`src/rtl/scalar_decode_stream.sv`:
```
// Streams N coefficients in, decodes each to bit = (|coef - t| < t_half),
// packs the bits into OUT_W-bit words and emits them through a 2-entry FIFO.
module scalar_decode_stream #(
    parameter int COEF_W = 30,
    parameter int N      = 1024,
    parameter int OUT_W  = 32
) (
    input  logic              i_clk,
    input  logic              i_reset,
    input  logic              i_start,
    input  logic [COEF_W-1:0] i_t,
    input  logic [COEF_W-2:0] i_t_half,
    output logic              o_busy,
    input  logic              i_in_valid,
    output logic              o_in_ready,
    input  logic [COEF_W-1:0] i_in_coef,
    output logic              o_out_valid,
    input  logic              i_out_ready,
    output logic [OUT_W-1:0]  o_out_word,
    output logic              o_out_last,
    output logic              o_done
);

    localparam int CNT_W = $clog2(N);
    localparam int BIT_W = $clog2(OUT_W);

    typedef enum logic [1:0] {IDLE, LOAD, DRAIN} state_t;

    state_t              r_state;
    logic [COEF_W-1:0]   r_tQ;
    logic [COEF_W-2:0]   r_tHalfQ;
    logic [OUT_W-2:0]    r_pack;
    logic [BIT_W-1:0]    r_bitCnt;
    logic [CNT_W-1:0]    r_coefCnt;
    logic [OUT_W-1:0]    r_fifoWord [2];
    logic                r_fifoLast [2];
    logic                r_wrPtr;
    logic                r_rdPtr;
    logic [1:0]          r_count;
    logic                r_done;

    logic                w_accept;
    logic                w_pop;
    logic                w_push;
    logic                w_lastCoef;
    logic [COEF_W-1:0]   w_dist;
    logic                w_bit;

    // in_ready depends only on registered state, never on i_out_ready.
    assign o_in_ready  = (r_state == LOAD) && (r_count != 2'd2);
    assign w_accept    = o_in_ready && i_in_valid;
    assign w_pop       = (r_count != 2'd0) && i_out_ready;
    assign w_push      = w_accept && (r_bitCnt == BIT_W'(OUT_W - 1));
    assign w_lastCoef  = (r_coefCnt == CNT_W'(N - 1));
    assign w_dist      = (i_in_coef >= r_tQ) ? (i_in_coef - r_tQ) : (r_tQ - i_in_coef);
    assign w_bit       = (w_dist < {1'b0, r_tHalfQ});

    assign o_busy      = (r_state != IDLE);
    assign o_out_valid = (r_count != 2'd0);
    assign o_out_word  = r_fifoWord[r_rdPtr];
    assign o_out_last  = o_out_valid && r_fifoLast[r_rdPtr];
    assign o_done      = r_done;

    always_ff @(posedge i_clk) begin
        if (!i_reset) begin
            r_state       <= IDLE;
            r_tQ          <= '0;
            r_tHalfQ      <= '0;
            r_pack        <= '0;
            r_bitCnt      <= '0;
            r_coefCnt     <= '0;
            r_fifoWord[0] <= '0;
            r_fifoWord[1] <= '0;
            r_fifoLast[0] <= 1'b0;
            r_fifoLast[1] <= 1'b0;
            r_wrPtr       <= 1'b0;
            r_rdPtr       <= 1'b0;
            r_count       <= '0;
            r_done        <= 1'b0;
        end else begin
            r_done <= 1'b0;
            case (r_state)
                IDLE: begin
                    if (i_start) begin
                        r_state   <= LOAD;
                        r_tQ      <= i_t;
                        r_tHalfQ  <= i_t_half;
                        r_pack    <= '0;
                        r_bitCnt  <= '0;
                        r_coefCnt <= '0;
                    end
                end
                LOAD: begin
                    if (w_accept) begin
                        // The final bit of a word goes straight into the FIFO entry.
                        if (!w_push) begin
                            r_pack[r_bitCnt] <= w_bit;
                        end
                        r_bitCnt  <= w_push ? '0 : r_bitCnt + 1'b1;
                        r_coefCnt <= r_coefCnt + 1'b1;
                        if (w_lastCoef) begin
                            r_state <= DRAIN;
                        end
                    end
                end
                DRAIN: begin
                    if (w_pop && r_fifoLast[r_rdPtr]) begin
                        r_state <= IDLE;
                        r_done  <= 1'b1;
                    end
                end
                default: r_state <= IDLE;
            endcase

            if (w_push) begin
                r_fifoWord[r_wrPtr] <= {w_bit, r_pack};
                r_fifoLast[r_wrPtr] <= w_lastCoef;
                r_wrPtr             <= ~r_wrPtr;
            end
            if (w_pop) begin
                r_rdPtr <= ~r_rdPtr;
            end
            r_count <= r_count + {1'b0, w_push} - {1'b0, w_pop};
        end
    end

endmodule

```
`config.mk`:
```
export PLATFORM = ihp-sg13g2
export DESIGN_NAME = scalar_decode_stream
export DESIGN_NICKNAME = d
export VERILOG_FILES = /design/src/rtl/scalar_decode_stream.sv
export SDC_FILE = /design/constraint.sdc
export NUM_CORES = 1
export LEC_CHECK = 0
export ABC_AREA = 0
export BUFFER_PORTS_ARGS = -buffer_cell sg13g2_buf_2
export CAP_MARGIN = 20
export CORE_AREA = 17 17 219 222
export DETAILED_ROUTE_END_ITERATION = 7
export DIE_AREA = 0 0 236 239
export PLACE_DENSITY_LB_ADDON = 0.12
export SLEW_MARGIN = 20
export SYNTH_ARGS = -nofsm -noshare
export SYNTH_HDL_FRONTEND = slang
export SYNTH_SLANG_ARGS = --single-unit
```
`constraint.sdc`:
```
create_clock -name i_clk -period 9.5 [get_ports i_clk]
set_input_delay 0.95 -clock i_clk [delete_from_list [all_inputs] [get_ports i_clk]]
set_output_delay 0.95 -clock i_clk [all_outputs]
set_load 0.05 [all_outputs]
```
; ---- Word level (Yosys, flattened, before mapping)
; Memories as Yosys holds them, arrays and structs flattened. A register that Yosys moved wholly into a read port is not among the register bits.
; Index checks and enable logic that the tools add are counted.
[word_totals]
reg_bits = 112
ram_bits = 66
output_inout_bits = 37
memories = 2
[op_classes]
addsub = 6
order_cmp = 4
n_eq_ne = 10
mux = 35
bitwise = 2
n_reduce_logical = 18
[mem_list]
columns = memory, depth, word_bits, read_ports, rd_ports_with_merged_regs, write_ports, line_no
row1 = r_fifoWord, 2, 32, 1, 1, 2, 35  ; logic [OUT_W-1:0] r_fifoWord [2];
row2 = r_fifoLast, 2, 1, 1, 1, 2, 36  ; logic r_fifoLast [2];
[op_table]
columns = cell, count
row1 = $mux W31, 3
row2 = $pmux W31 S2, 1
row3 = $sub A30 B30 Y30, 2
row4 = $mux W32, 1
row5 = $reduce_or A32 Y1, 1
row6 = $bwmux W31, 1
row7 = $ge A30 B30 Y1, 1
row8 = $lt A30 B29 Y1, 1
row9 = $mux W30, 1
row10 = $mux W10, 2
row11 = $pmux W10 S2, 1
row12 = $mux W1, 15
row13 = $mux W5, 3
row14 = $ne A2 B2 Y1 const B, 6
row15 = $add A10 B1 Y10 const B, 1
row16 = $eq A10 B10 Y1 const B, 1
row17 = $pmux W5 S2, 1
row18 = $mux W2, 4
row19 = $reduce_and A4 Y1, 2
row20 = $logic_and A1 B1 Y1, 7
row21 = $lt A5 B6 Y1 const B, 1
row22 = $pmux W2 S3, 1
row23 = $reduce_bool A2 Y1, 3
row24 = $add A5 B1 Y5 const B, 1
row25 = other kinds (12), 14

; ---- Longest topological paths before layout
; Gate-level depths: netlist of run 1.
[logic_depth]
ltp_word = 9
ltp_mapped = 25

; ---- Worst setup path before layout of run 1
; OpenSTA, ideal clock, no wires.
[synth_path]
path_kind = input to register
start = in i_in_coef[14]
end = mem r_fifoWord[1][31]
setup_ps = 121
arrival_time_ps = 3641
slack_ps = 5738
path_stages = 24
path_buffers = 9
path_cell_list = buf_4 xnor2_1 buf_2 nand4_1 buf_4 or2_1 buf_4 or4_1 a21o_2 a21o_1 buf_4 a22oi_1 buf_8 buf_16 mux2_2 xnor2_1 a221oi_1 nand3_1 or4_1 o21ai_1 and4_1 buf_8 buf_16 o21ai_1
[synth_lines]
columns = element, line_no
row1 = "start, declared", 16  ; input logic [COEF_W-1:0] i_in_coef,
row2 = "end, declared", 35

; ---- Worst setup path after layout of run 1
[layout_path]
start = in i_in_coef[14]
end = reg r_pack[22]
[layout_between]
elab_chain_len = 7
elab_cells_between_ends = 9
[layout_lines]
columns = element, line_no
row1 = $sub A30 B30 Y30 or $ge A30 B30 Y1 (tied branches), 55  ; assign w_dist = (i_in_coef >= r_tQ) ? (i_in_coef - r_tQ) : (r_tQ - i_in_coef);
row2 = $mux W30 (*), 55
row3 = $lt A30 B29 Y1 (*), 56  ; assign w_bit = (w_dist < {1'b0, r_tHalfQ});
row4 = $bwmux W31 (*), 97  ; r_pack[r_bitCnt] <= w_bit;
row5 = $mux W31 (*), 96  ; if (!w_push) begin
row6 = $mux W31 (*), 94  ; if (w_accept) begin
row7 = $pmux W31 S2 (*), 82  ; case (r_state)
row8 = "end signal, assigned by index", 97
row9 = "end, declared", 32  ; logic [OUT_W-2:0] r_pack;
; Every way passes the cells marked *; elsewhere a longest branch is shown, timed or not. The select of a mux whose other input is x is not followed.
; A chain may end at the register's enable or synchronous reset.

==> flow_summary.html, run 1 <==
<table>
<tr><th>Metric</th><th>Value</th></tr>
<tr><th colspan="2">Power</th></tr>
<tr><td>Worst vdd ir</td><td>approximately 0.0034 V</td></tr>
<tr><td>Total power after layout</td><td>2.10 mW</td></tr>
<tr><td>Total leakage power</td><td>a little under 1000 nW</td></tr>
<tr><td>Total power density per cell area</td><td>between 70 and 80 nW/um^2</td></tr>
<tr><th colspan="2">Detailed routing</th></tr>
<tr><td>Total wire length</td><td>46.5 mm</td></tr>
<tr><td>Via/cell ratio</td><td>6.07</td></tr>
<tr><td>Antenna Nets Post-Route</td><td>0</td></tr>
<tr><td>Wire length per cell after detailed routing</td><td>roughly 24 um</td></tr>
<tr><td>Remaining DRCs</td><td>0</td></tr>
<tr><td>Count of vias placed by the detailed router</td><td>approximately 12000</td></tr>
<tr><td>Router iterations before antenna repair</td><td>5</td></tr>
<tr><td>Violation count after the first detailed-route iteration</td><td>a little over 800</td></tr>
<tr><th colspan="2">Critical path</th></tr>
<tr><td>Critical path data required time</td><td>approximately 9.8 ns</td></tr>
<tr><td>List of cells traversed by the critical path</td><td>buf_2 -&gt; xnor2_1 -&gt; nand4_1 -&gt; or2_1 -&gt; or4_1 -&gt; a21o_2 -&gt; a21o_1 -&gt; a22oi_1 -&gt; buf_1 -&gt; buf_1 -&gt; mux2_1 -&gt; inv_1 -&gt; nor4_1 -&gt; nor4_2 -&gt; nand4_1 -&gt; nor3_2 -&gt; and4_1 -&gt; buf_1 -&gt; buf_1 -&gt; buf_1 -&gt; o21ai_1</td></tr>
<tr><td>Setup crit end kind</td><td>flip-flop</td></tr>
<tr><td>Arrival time of data at the critical path endpoint</td><td>5.10 ns</td></tr>
<tr><td>Critical path buffers and inverters</td><td>7</td></tr>
<tr><td>Flop-to-flop setup slack</td><td>~5 ns</td></tr>
<tr><td>Maximum single-stage delay on the critical path</td><td>about 0.36 ns</td></tr>
<tr><td>Setup CP Type</td><td>primary input to flip-flop</td></tr>
<tr><td>Dominant delay contributor by cell family on the critical path</td><td>simple AND/OR/NAND/NOR gates</td></tr>
<tr><td>Cell with the largest stage delay on the worst path</td><td>sg13g2_nand4_1</td></tr>
<tr><td>Sort of element at the start of the critical path</td><td>primary input</td></tr>
<tr><td>Largest driver fanout on the critical path</td><td>8</td></tr>
<tr><td>Most common cell on crit path</td><td>sg13g2_buf_1</td></tr>
<tr><th colspan="2">Run status</th></tr>
<tr><td>Result of the run</td><td>finished, violations left</td></tr>
<tr><td>Violated checks</td><td>max-fanout violations</td></tr>
<tr><th colspan="2">STA</th></tr>
<tr><td>Final worst-path cycle share</td><td>51.0%</td></tr>
<tr><td>Sum of negative setup slack</td><td>0 ns</td></tr>
<tr><td>Worst Skew</td><td>around 0.017 ns</td></tr>
<tr><td>Maximum clock rate</td><td>a little over 200 MHz</td></tr>
<tr><td>Worst-case headroom to the max-slew limit</td><td>roughly four fifths</td></tr>
<tr><td>Number of slew-limit violations in the final report</td><td>0</td></tr>
<tr><td>Finish-stage setup viols</td><td>0</td></tr>
<tr><td>Transition time at the pin with the least slew margin</td><td>between 0.5 and 0.6 ns</td></tr>
<tr><td>Unrepaired setup endpoints after global routing</td><td>false</td></tr>
<tr><td>Final critical-path required period</td><td>slightly below 5 ns</td></tr>
<tr><td>Post-layout worst setup margin</td><td>roughly 4.7 ns</td></tr>
<tr><td>Number of max-fanout violations in the final report</td><td>1</td></tr>
<tr><td>Final hold violation count</td><td>0</td></tr>
<tr><th colspan="2">Finish</th></tr>
<tr><td>Synthesis-to-layout area growth</td><td>11.3%</td></tr>
<tr><td>Net total in the final layout</td><td>about 2000</td></tr>
<tr><td>Diodes inserted</td><td>0</td></tr>
<tr><td>Most used cells in the layout excluding fill and tap cells</td><td>sg13g2_dfrbpq_1 (179), sg13g2_tiehi (179), sg13g2_o21ai_1 (167)</td></tr>
<tr><td>Utilization after layout</td><td>66.6%</td></tr>
<tr><td>Share of post-route cells with drive strength above 1</td><td>under 10%</td></tr>
<tr><td>Final non-filler cell total</td><td>1960</td></tr>
<tr><th colspan="2">Floorplan</th></tr>
<tr><td>Top-level I/O count</td><td>between 100 and 150</td></tr>
<tr><td>Core area</td><td>roughly 40000 um^2</td></tr>
<tr><td>Vert. Die Dim</td><td>239 um</td></tr>
<tr><td>Die width</td><td>236 um</td></tr>
<tr><td>Full die area</td><td>around 56000 um^2</td></tr>
<tr><td>TAP cells</td><td>0</td></tr>
<tr><td>Starting density of the core</td><td>59.8%</td></tr>
<tr><td># rows</td><td>53</td></tr>
<tr><th colspan="2">Synthesis</th></tr>
<tr><td>Cell area after synthesis</td><td>24200 um^2</td></tr>
<tr><td>Cells after synthesis</td><td>between 1500 and 2000</td></tr>
<tr><td>Avg Inst Size Synth</td><td>roughly 14 um^2</td></tr>
<tr><td>Post-synthesis cell type count</td><td>37</td></tr>
<tr><td>Share of the yosys chip area belonging to registers</td><td>36.3%</td></tr>
<tr><td>Warning count from the yosys run</td><td>1</td></tr>
<tr><td>Post-synthesis sequential element count</td><td>179</td></tr>
<tr><th colspan="2">Global routing</th></tr>
<tr><td>Via count of the first global-routing pass</td><td>around 12000</td></tr>
<tr><td>Remaining global-route overflow</td><td>0</td></tr>
<tr><td>Number of antenna violations at the first check in global routing</td><td>0</td></tr>
<tr><td>Wire length of the first global-routing pass</td><td>around 74 mm</td></tr>
<tr><td>Largest net degree at the start of global routing</td><td>17</td></tr>
<tr><td>Global-route usage over all layers</td><td>a little over a tenth</td></tr>
<tr><th colspan="2">CTS</th></tr>
<tr><td>Clock edge transition at the registers on the reported setup and hold paths</td><td>about 0.03 ns</td></tr>
<tr><td>H-Tree Depth</td><td>5</td></tr>
<tr><td>Worst skew pair latency</td><td>approximately 0.38 ns</td></tr>
<tr><td>TritonCTS Sinks</td><td>179</td></tr>
<tr><td>Root cell of the clock tree</td><td>sg13g2_buf_8</td></tr>
<tr><td>Clock tree from TritonCTS</td><td>built</td></tr>
<tr><td>Buffers from clock root to sink, at most</td><td>3</td></tr>
<tr><td>Post-CTS Setup Inserts</td><td>0</td></tr>
<tr><td>Number of clock buffers inserted by TritonCTS</td><td>a little under 50</td></tr>
<tr><td>CTS Hold Buffers Added</td><td>0</td></tr>
<tr><td>Resized cells post-CTS</td><td>0</td></tr>
<tr><th colspan="2">Place</th></tr>
<tr><td>Detailed placement HPWL</td><td>37.4 mm</td></tr>
<tr><td>Pre-CTS setup slack</td><td>roughly 4.4 ns</td></tr>
<tr><td>Post-Place Cells</td><td>~1900</td></tr>
<tr><td>Number of buffer cells added on primary ports</td><td>130</td></tr>
<tr><td>Final RePlAce weighted congestion</td><td>between 0.5 and 0.6</td></tr>
<tr><th colspan="2">Run</th></tr>
<tr><td>Maximum capacitance violations</td><td>0</td></tr>
<tr><th colspan="2">Worst hold path</th></tr>
<tr><td>Path type of the worst min-delay path</td><td>flip-flop to flip-flop</td></tr>
</table>
[cells by family after synthesis]
kind of cell    after synthesis  synth area share [%]
xor+xnor                     83                  4.99
flops                       179                  36.3
mux                         120                  9.03
simple gates                636                  24.0
buf+inv                     323                  11.1
compound gates              351                  14.5
other cells                   1                0.0300
[flip-flops by register name (all words and copies together), names as in the netlist, 2 cells and up, named ones only]
signal and flops:
r_count 2, r_tQ 30, r_bitCnt 5, r_fifoWord 64
r_coefCnt 10, r_pack 31, r_fifoLast 2, r_state 2
r_tHalfQ 29
[Yosys cell counts]
library cell	instances	area share, %
sg13g2_nand4_1	56	2.5
sg13g2_xnor2_1	45	2.7
sg13g2_nor2b_2	1	0.053
sg13g2_nor4_1	12	0.54
sg13g2_nor4_2	4	0.36
sg13g2_nand3_1	101	3.8
sg13g2_nand2b_1	68	2.6
sg13g2_tiehi	1	0.030
sg13g2_and4_1	6	0.36
sg13g2_and3_1	9	0.47
sg13g2_xor2_1	38	2.3
sg13g2_mux2_2	2	0.17
sg13g2_and2_1	80	3.0
sg13g2_a21oi_1	85	3.2
sg13g2_a221oi_1	25	1.5
sg13g2_nor2b_1	55	2.1
sg13g2_inv_1	125	2.8
sg13g2_a21o_2	1	0.060
sg13g2_a21o_1	31	1.6
sg13g2_buf_2	36	1.4
sg13g2_buf_8	14	1.4
sg13g2_buf_4	16	0.96
sg13g2_buf_1	128	3.8
sg13g2_nand2_1	70	2.1
sg13g2_nor2_1	109	3.3
sg13g2_mux2_1	118	8.9
sg13g2_or2_1	13	0.49
sg13g2_dfrbpq_1	179	36
sg13g2_nor3_1	25	0.94
sg13g2_or4_1	4	0.24
sg13g2_nand3b_1	14	0.74
sg13g2_nor3_2	3	0.20
sg13g2_o21ai_1	167	6.3
sg13g2_buf_16	4	0.75
sg13g2_or3_1	5	0.26
sg13g2_a22oi_1	42	1.9
sg13g2_nand2_2	1	0.045
[final cells by class]
class                           instances  area (um^2)
Clock buffer                           49         1500
Tie cell                              179         1300
Clock inverter                         13         70.8
Inverter                              125          680
Timing Repair Buffer                  225         1870
Sequential cell                       179         8770
Multi-Input combinational cell       1190        12700
Fill cell                            2093        13500
[layer usage]
metal | global-route usage (%) | wire length, um
Metal2 | 27.7 | 25100
Metal3 | 16.1 | 19200
Metal4 | 0.368 | 2310
Metal5 | 0 | 3
[stage by stage]
step | cell area, um^2 | hold WS, ns
floorplan | 25500 | 0.262
global placement | 25300 | 0.276
detailed placement | 25300 | 0.281
CTS | 26900 | 0.288
global route | 26900 | 0.301
finish | 26900 | 0.286
[worst reg2reg max path, stage delays in order (launching register included)]
cell,delay (ns)
sg13g2_dfrbpq_1,0.28
sg13g2_xnor2_1,0.33
sg13g2_nand4_1,0.36
sg13g2_or2_1,0.23
sg13g2_or4_1,0.22
sg13g2_a21o_2,0.15
sg13g2_a21o_1,0.17
sg13g2_a22oi_1,0.33
sg13g2_buf_1,0.27
sg13g2_buf_1,0.20
sg13g2_mux2_1,0.20
sg13g2_inv_1,0.07
sg13g2_nor4_1,0.07
sg13g2_nor4_2,0.29
sg13g2_nand4_1,0.19
sg13g2_nor3_2,0.13
sg13g2_and4_1,0.30
sg13g2_buf_1,0.17
sg13g2_buf_1,0.14
sg13g2_buf_1,0.17
sg13g2_o21ai_1,0.10
[power breakdown]
group          total [mW]  internal [mW]  switching [mW]
logic               0.289          0.123           0.166
clock network       0.758          0.504           0.253
registers            1.06           1.04          0.0148
[path summary, 6_finish.rpt]
| path | startpoint | end | cells after the start |
|---|---|---|---|
| setup / recovery | i_in_coef[14] | r_pack[22] | 21 |
| hold / removal | r_fifoWord[1][14] | r_fifoWord[1][14] | 2 |
| setup reg to reg | r_tQ[14] | r_pack[22] | 20 |
| hold reg to reg | r_fifoWord[1][14] | r_fifoWord[1][14] | 2 |
Power figures use the tool's default switching activity.
==> run 2: changes to the inputs <==
- CORE_AREA: 17 17 219 222 -> 17 17 228 231
- DIE_AREA: 0 0 236 239 -> 0 0 245 248
- clock period: 9.5 -> 4.3 ns (I/O delays scaled with it)
==> run 2 against run 1 <==
  * The flow still finishes with violations (max-fanout violations)
  * Clock skew rose by 0.013 ns
  * Total power up 120%
  * Utilization down 5.9 points
  * Worst setup slack lost 4.3 ns
  * Critical path type is now flip-flop to flip-flop
==> flow_summary.html, run 2 (synthesized netlist as in run 1, its figures left out) <==
<table>
<tr><th>Metric</th><th>Value</th></tr>
<tr><th colspan="2">Run status</th></tr>
<tr><td>Result of the run</td><td>finished, violations left</td></tr>
<tr><td>Violated checks</td><td>max-fanout violations</td></tr>
<tr><th colspan="2">Finish</th></tr>
<tr><td>Share of post-route cells with drive strength above 1</td><td>9.74% (about the same)</td></tr>
<tr><td>Largest register by flop count</td><td>r_fifoWord</td></tr>
<tr><td>Flip-flop count of the largest register after layout</td><td>64 (unchanged)</td></tr>
<tr><td>Largest registers in the final layout</td><td>r_fifoWord x64, r_pack x31, r_tQ x30</td></tr>
<tr><td>Most used cells in the layout excluding fill and tap cells</td><td>sg13g2_dfrbpq_1 (179), sg13g2_tiehi (179), sg13g2_o21ai_1 (167)</td></tr>
<tr><td>Diodes inserted</td><td>0 (unchanged)</td></tr>
<tr><td>Net total in the final layout</td><td>2065 (+1.1%)</td></tr>
<tr><td>Synthesis-to-layout area growth</td><td>12.0%</td></tr>
<tr><td>Utilization after layout</td><td>60.7% (-5.9 points)</td></tr>
<tr><th colspan="2">STA</th></tr>
<tr><td>Post-layout worst setup margin</td><td>0.387 ns (-4.27 ns)</td></tr>
<tr><td>Final critical-path required period</td><td>3.91 ns</td></tr>
<tr><td>Number of max-fanout violations in the final report</td><td>1 (unchanged)</td></tr>
<tr><td>Unrepaired setup endpoints after global routing</td><td>false</td></tr>
<tr><td>Final worst-path cycle share</td><td>~91%</td></tr>
<tr><td>Worst Skew</td><td>0.0295 ns (+0.0128 ns)</td></tr>
<tr><td>Maximum clock rate</td><td>around 260 MHz</td></tr>
<tr><td>Number of slew-limit violations in the final report</td><td>0 (unchanged)</td></tr>
<tr><td>Transition time at the pin with the least slew margin</td><td>0.544 ns (-0.00387 ns)</td></tr>
<tr><td>Worst-case headroom to the max-slew limit</td><td>78.3% (+0.15 points)</td></tr>
<tr><td>Final hold violation count</td><td>0 (unchanged)</td></tr>
<tr><td>Sum of negative setup slack</td><td>0 ns (unchanged)</td></tr>
<tr><td>Finish-stage setup viols</td><td>0 (unchanged)</td></tr>
<tr><th colspan="2">Critical path</th></tr>
<tr><td>Flop-to-flop setup slack</td><td>0.39 ns (-4.62 ns)</td></tr>
<tr><td>Critical path data required time</td><td>4.55 ns (-5.21 ns)</td></tr>
<tr><td>Most common cell on crit path</td><td>sg13g2_buf_1</td></tr>
<tr><td>Arrival time of data at the critical path endpoint</td><td>4.16 ns (-0.94 ns)</td></tr>
<tr><td>Reg-to-reg startpoint</td><td>r_tQ[18]</td></tr>
<tr><td>Cell with the largest stage delay on the worst path</td><td>sg13g2_dfrbpq_1</td></tr>
<tr><td>Setup CP Type</td><td>flip-flop to flip-flop</td></tr>
<tr><td>Largest driver fanout on the critical path</td><td>8 (unchanged)</td></tr>
<tr><td>Sort of element at the start of the critical path</td><td>flip-flop</td></tr>
<tr><td>List of cells traversed by the critical path</td><td>xnor2_1 -&gt; nand4_1 -&gt; or2_1 -&gt; or4_1 -&gt; a21o_2 -&gt; a21o_1 -&gt; a22oi_1 -&gt; buf_1 -&gt; buf_1 -&gt; buf_1 -&gt; buf_1 -&gt; or4_1 -&gt; nand4_1 -&gt; a21oi_1 -&gt; o21ai_1 -&gt; nand3_1 -&gt; nand4_1 -&gt; and4_1 -&gt; buf_2 -&gt; buf_1 -&gt; o21ai_1</td></tr>
<tr><td>Maximum single-stage delay on the critical path</td><td>0.30 ns (-0.06 ns)</td></tr>
<tr><td>Setup crit end kind</td><td>flip-flop</td></tr>
<tr><td>Startpoint of the most critical setup path</td><td>r_tQ[18]</td></tr>
<tr><th colspan="2">CTS</th></tr>
<tr><td>H-Tree Depth</td><td>5 (unchanged)</td></tr>
<tr><td>CTS Hold Buffers Added</td><td>0 (unchanged)</td></tr>
<tr><td>Clock edge transition at the registers on the reported setup and hold paths</td><td>0.03 ns (about the same)</td></tr>
<tr><td>Worst skew pair latency</td><td>0.39 ns (about the same)</td></tr>
<tr><td>TritonCTS Sinks</td><td>179 (unchanged)</td></tr>
<tr><td>Resized cells post-CTS</td><td>0 (unchanged)</td></tr>
<tr><td>Number of clock buffers inserted by TritonCTS</td><td>49 (unchanged)</td></tr>
<tr><td>Buffers from clock root to sink, at most</td><td>3 (unchanged)</td></tr>
<tr><td>Clock tree from TritonCTS</td><td>built</td></tr>
<tr><td>Root cell of the clock tree</td><td>sg13g2_buf_8</td></tr>
<tr><th colspan="2">Power</th></tr>
<tr><td>Total leakage power</td><td>1230 nW (+25%)</td></tr>
<tr><td>Total power density per cell area</td><td>172 nW/um^2 (+120%)</td></tr>
<tr><td>Total power after layout</td><td>4.66 mW (+120%)</td></tr>
<tr><td>Worst vdd ir</td><td>0.00475 V (+40%)</td></tr>
<tr><th colspan="2">Floorplan</th></tr>
<tr><td># rows</td><td>56 (+5.7%)</td></tr>
<tr><td>Full die area</td><td>60800 um^2 (+7.7%)</td></tr>
<tr><td>Core area</td><td>44600 um^2 (+10%)</td></tr>
<tr><td>Die width</td><td>245 um (+3.8%)</td></tr>
<tr><td>Vert. Die Dim</td><td>248 um (+3.8%)</td></tr>
<tr><td>Starting density of the core</td><td>54.2% (-5.7 points)</td></tr>
<tr><td>TAP cells</td><td>0 (unchanged)</td></tr>
<tr><td>Top-level I/O count</td><td>131 (unchanged)</td></tr>
<tr><th colspan="2">Detailed routing</th></tr>
<tr><td>Via/cell ratio</td><td>6.02 (-0.81%)</td></tr>
<tr><td>DRT Metal2 WL</td><td>26.2 mm (+4.7%)</td></tr>
<tr><td>Violation count after the first detailed-route iteration</td><td>658 (-20%)</td></tr>
<tr><td>Router iterations before antenna repair</td><td>5 (unchanged)</td></tr>
<tr><td>Antenna Nets Post-Route</td><td>0 (unchanged)</td></tr>
<tr><td>Count of vias placed by the detailed router</td><td>11900 (+0.30%)</td></tr>
<tr><td>Remaining DRCs</td><td>0 (unchanged)</td></tr>
<tr><td>Uppermost signal routing layer after detailed routing</td><td>Metal4</td></tr>
<tr><td>DR WL Metal4</td><td>2.13 mm (-7.6%)</td></tr>
<tr><td>Total wire length</td><td>48.0 mm (+3.1%)</td></tr>
<tr><td>Routed length on Metal3</td><td>19.6 mm (+2.3%)</td></tr>
<tr><td>Wire length per cell after detailed routing</td><td>24.2 um (+1.9%)</td></tr>
<tr><th colspan="2">Place</th></tr>
<tr><td>Final RePlAce weighted congestion</td><td>0.512 (-1.6%)</td></tr>
<tr><td>Pre-CTS setup slack</td><td>0.149 ns (-4.21 ns)</td></tr>
<tr><td>Detailed placement HPWL</td><td>38.8 mm (+3.7%)</td></tr>
<tr><td>Number of buffer cells added on primary ports</td><td>130 (unchanged)</td></tr>
<tr><th colspan="2">Global routing</th></tr>
<tr><td>Number of antenna violations at the first check in global routing</td><td>0 (unchanged)</td></tr>
<tr><td>Remaining global-route overflow</td><td>0 (unchanged)</td></tr>
<tr><td>Via count of the first global-routing pass</td><td>11900 (+1.5%)</td></tr>
<tr><td>Wire length of the first global-routing pass</td><td>76.1 mm (+2.7%)</td></tr>
<tr><td>Largest net degree at the start of global routing</td><td>17 (unchanged)</td></tr>
<tr><td>Global-route usage over all layers</td><td>10.3% (-0.41 points)</td></tr>
<tr><th colspan="2">Worst hold path</th></tr>
<tr><td>Path type of the worst min-delay path</td><td>primary input to flip-flop</td></tr>
<tr><td>Source of the worst hold timing path</td><td>i_out_ready</td></tr>
<tr><th colspan="2">Run</th></tr>
<tr><td>Maximum capacitance violations</td><td>0 (unchanged)</td></tr>
</table>
run 2: per-stage QoR:
stage	cell area, um^2	instances	hold slack, ns
3_5_place_dp	25500	1917	0.281
2_1_floorplan	25500	1871	0.262
4_1_cts	27000	1979	0.256
5_1_grt	27100	1982	0.209
6_report	27100	1982	0.274
3_3_place_gp	25500	1917	0.275
run 2: final timing paths:
path / depth (start not counted) / endpoint
worst max-delay path: 21 / r_pack[24]
worst min register to register: 2 / r_fifoWord[1][3]
worst max register to register: 21 / r_pack[24]
worst min-delay path: 3 / o_done
run 2: repair_timing:
item / in CTS / in global routing
hold endpoints to repair: 0 / 0
setup endpoints to repair: 0 / 4
setup buffers: 0 / 3
run 2: power by group:
group          switching, mW  internal [mW]
Sequential            0.0329           2.30
Clock                  0.562           1.11
Combinational          0.377          0.277
Total                  0.972           3.69
run 2: layout make-up:
| class | count | area [um^2] |
|---|---|---|
| fillers | 2436 | 17500 |
| clock buffers | 49 | 1500 |
| inverters | 125 | 680 |
| tie cells | 179 | 1300 |
| multi-input cells | 1190 | 12700 |
| flip-flops and latches | 179 | 8770 |
| clock inverters | 13 | 70.8 |
| repair buffers | 247 | 2030 |
run 2: metal layers:
metal | track usage, % | vias up
Metal5 | 0 | -
Metal4 | 0.296 | 0
Metal3 | 15.2 | 327
Metal2 | 27.3 | 5361
Metal1 | - | 6247
run 2: worst max-delay path: cells and delay by family (launching register included):
kind,cells,cell delay (ns)
AND/OR/NAND/NOR,8,1.33
buffers and inverters,6,1.04
AO/OA/AOI/OAI,6,0.90
flip-flops,1,0.30
XOR/XNOR,1,0.21
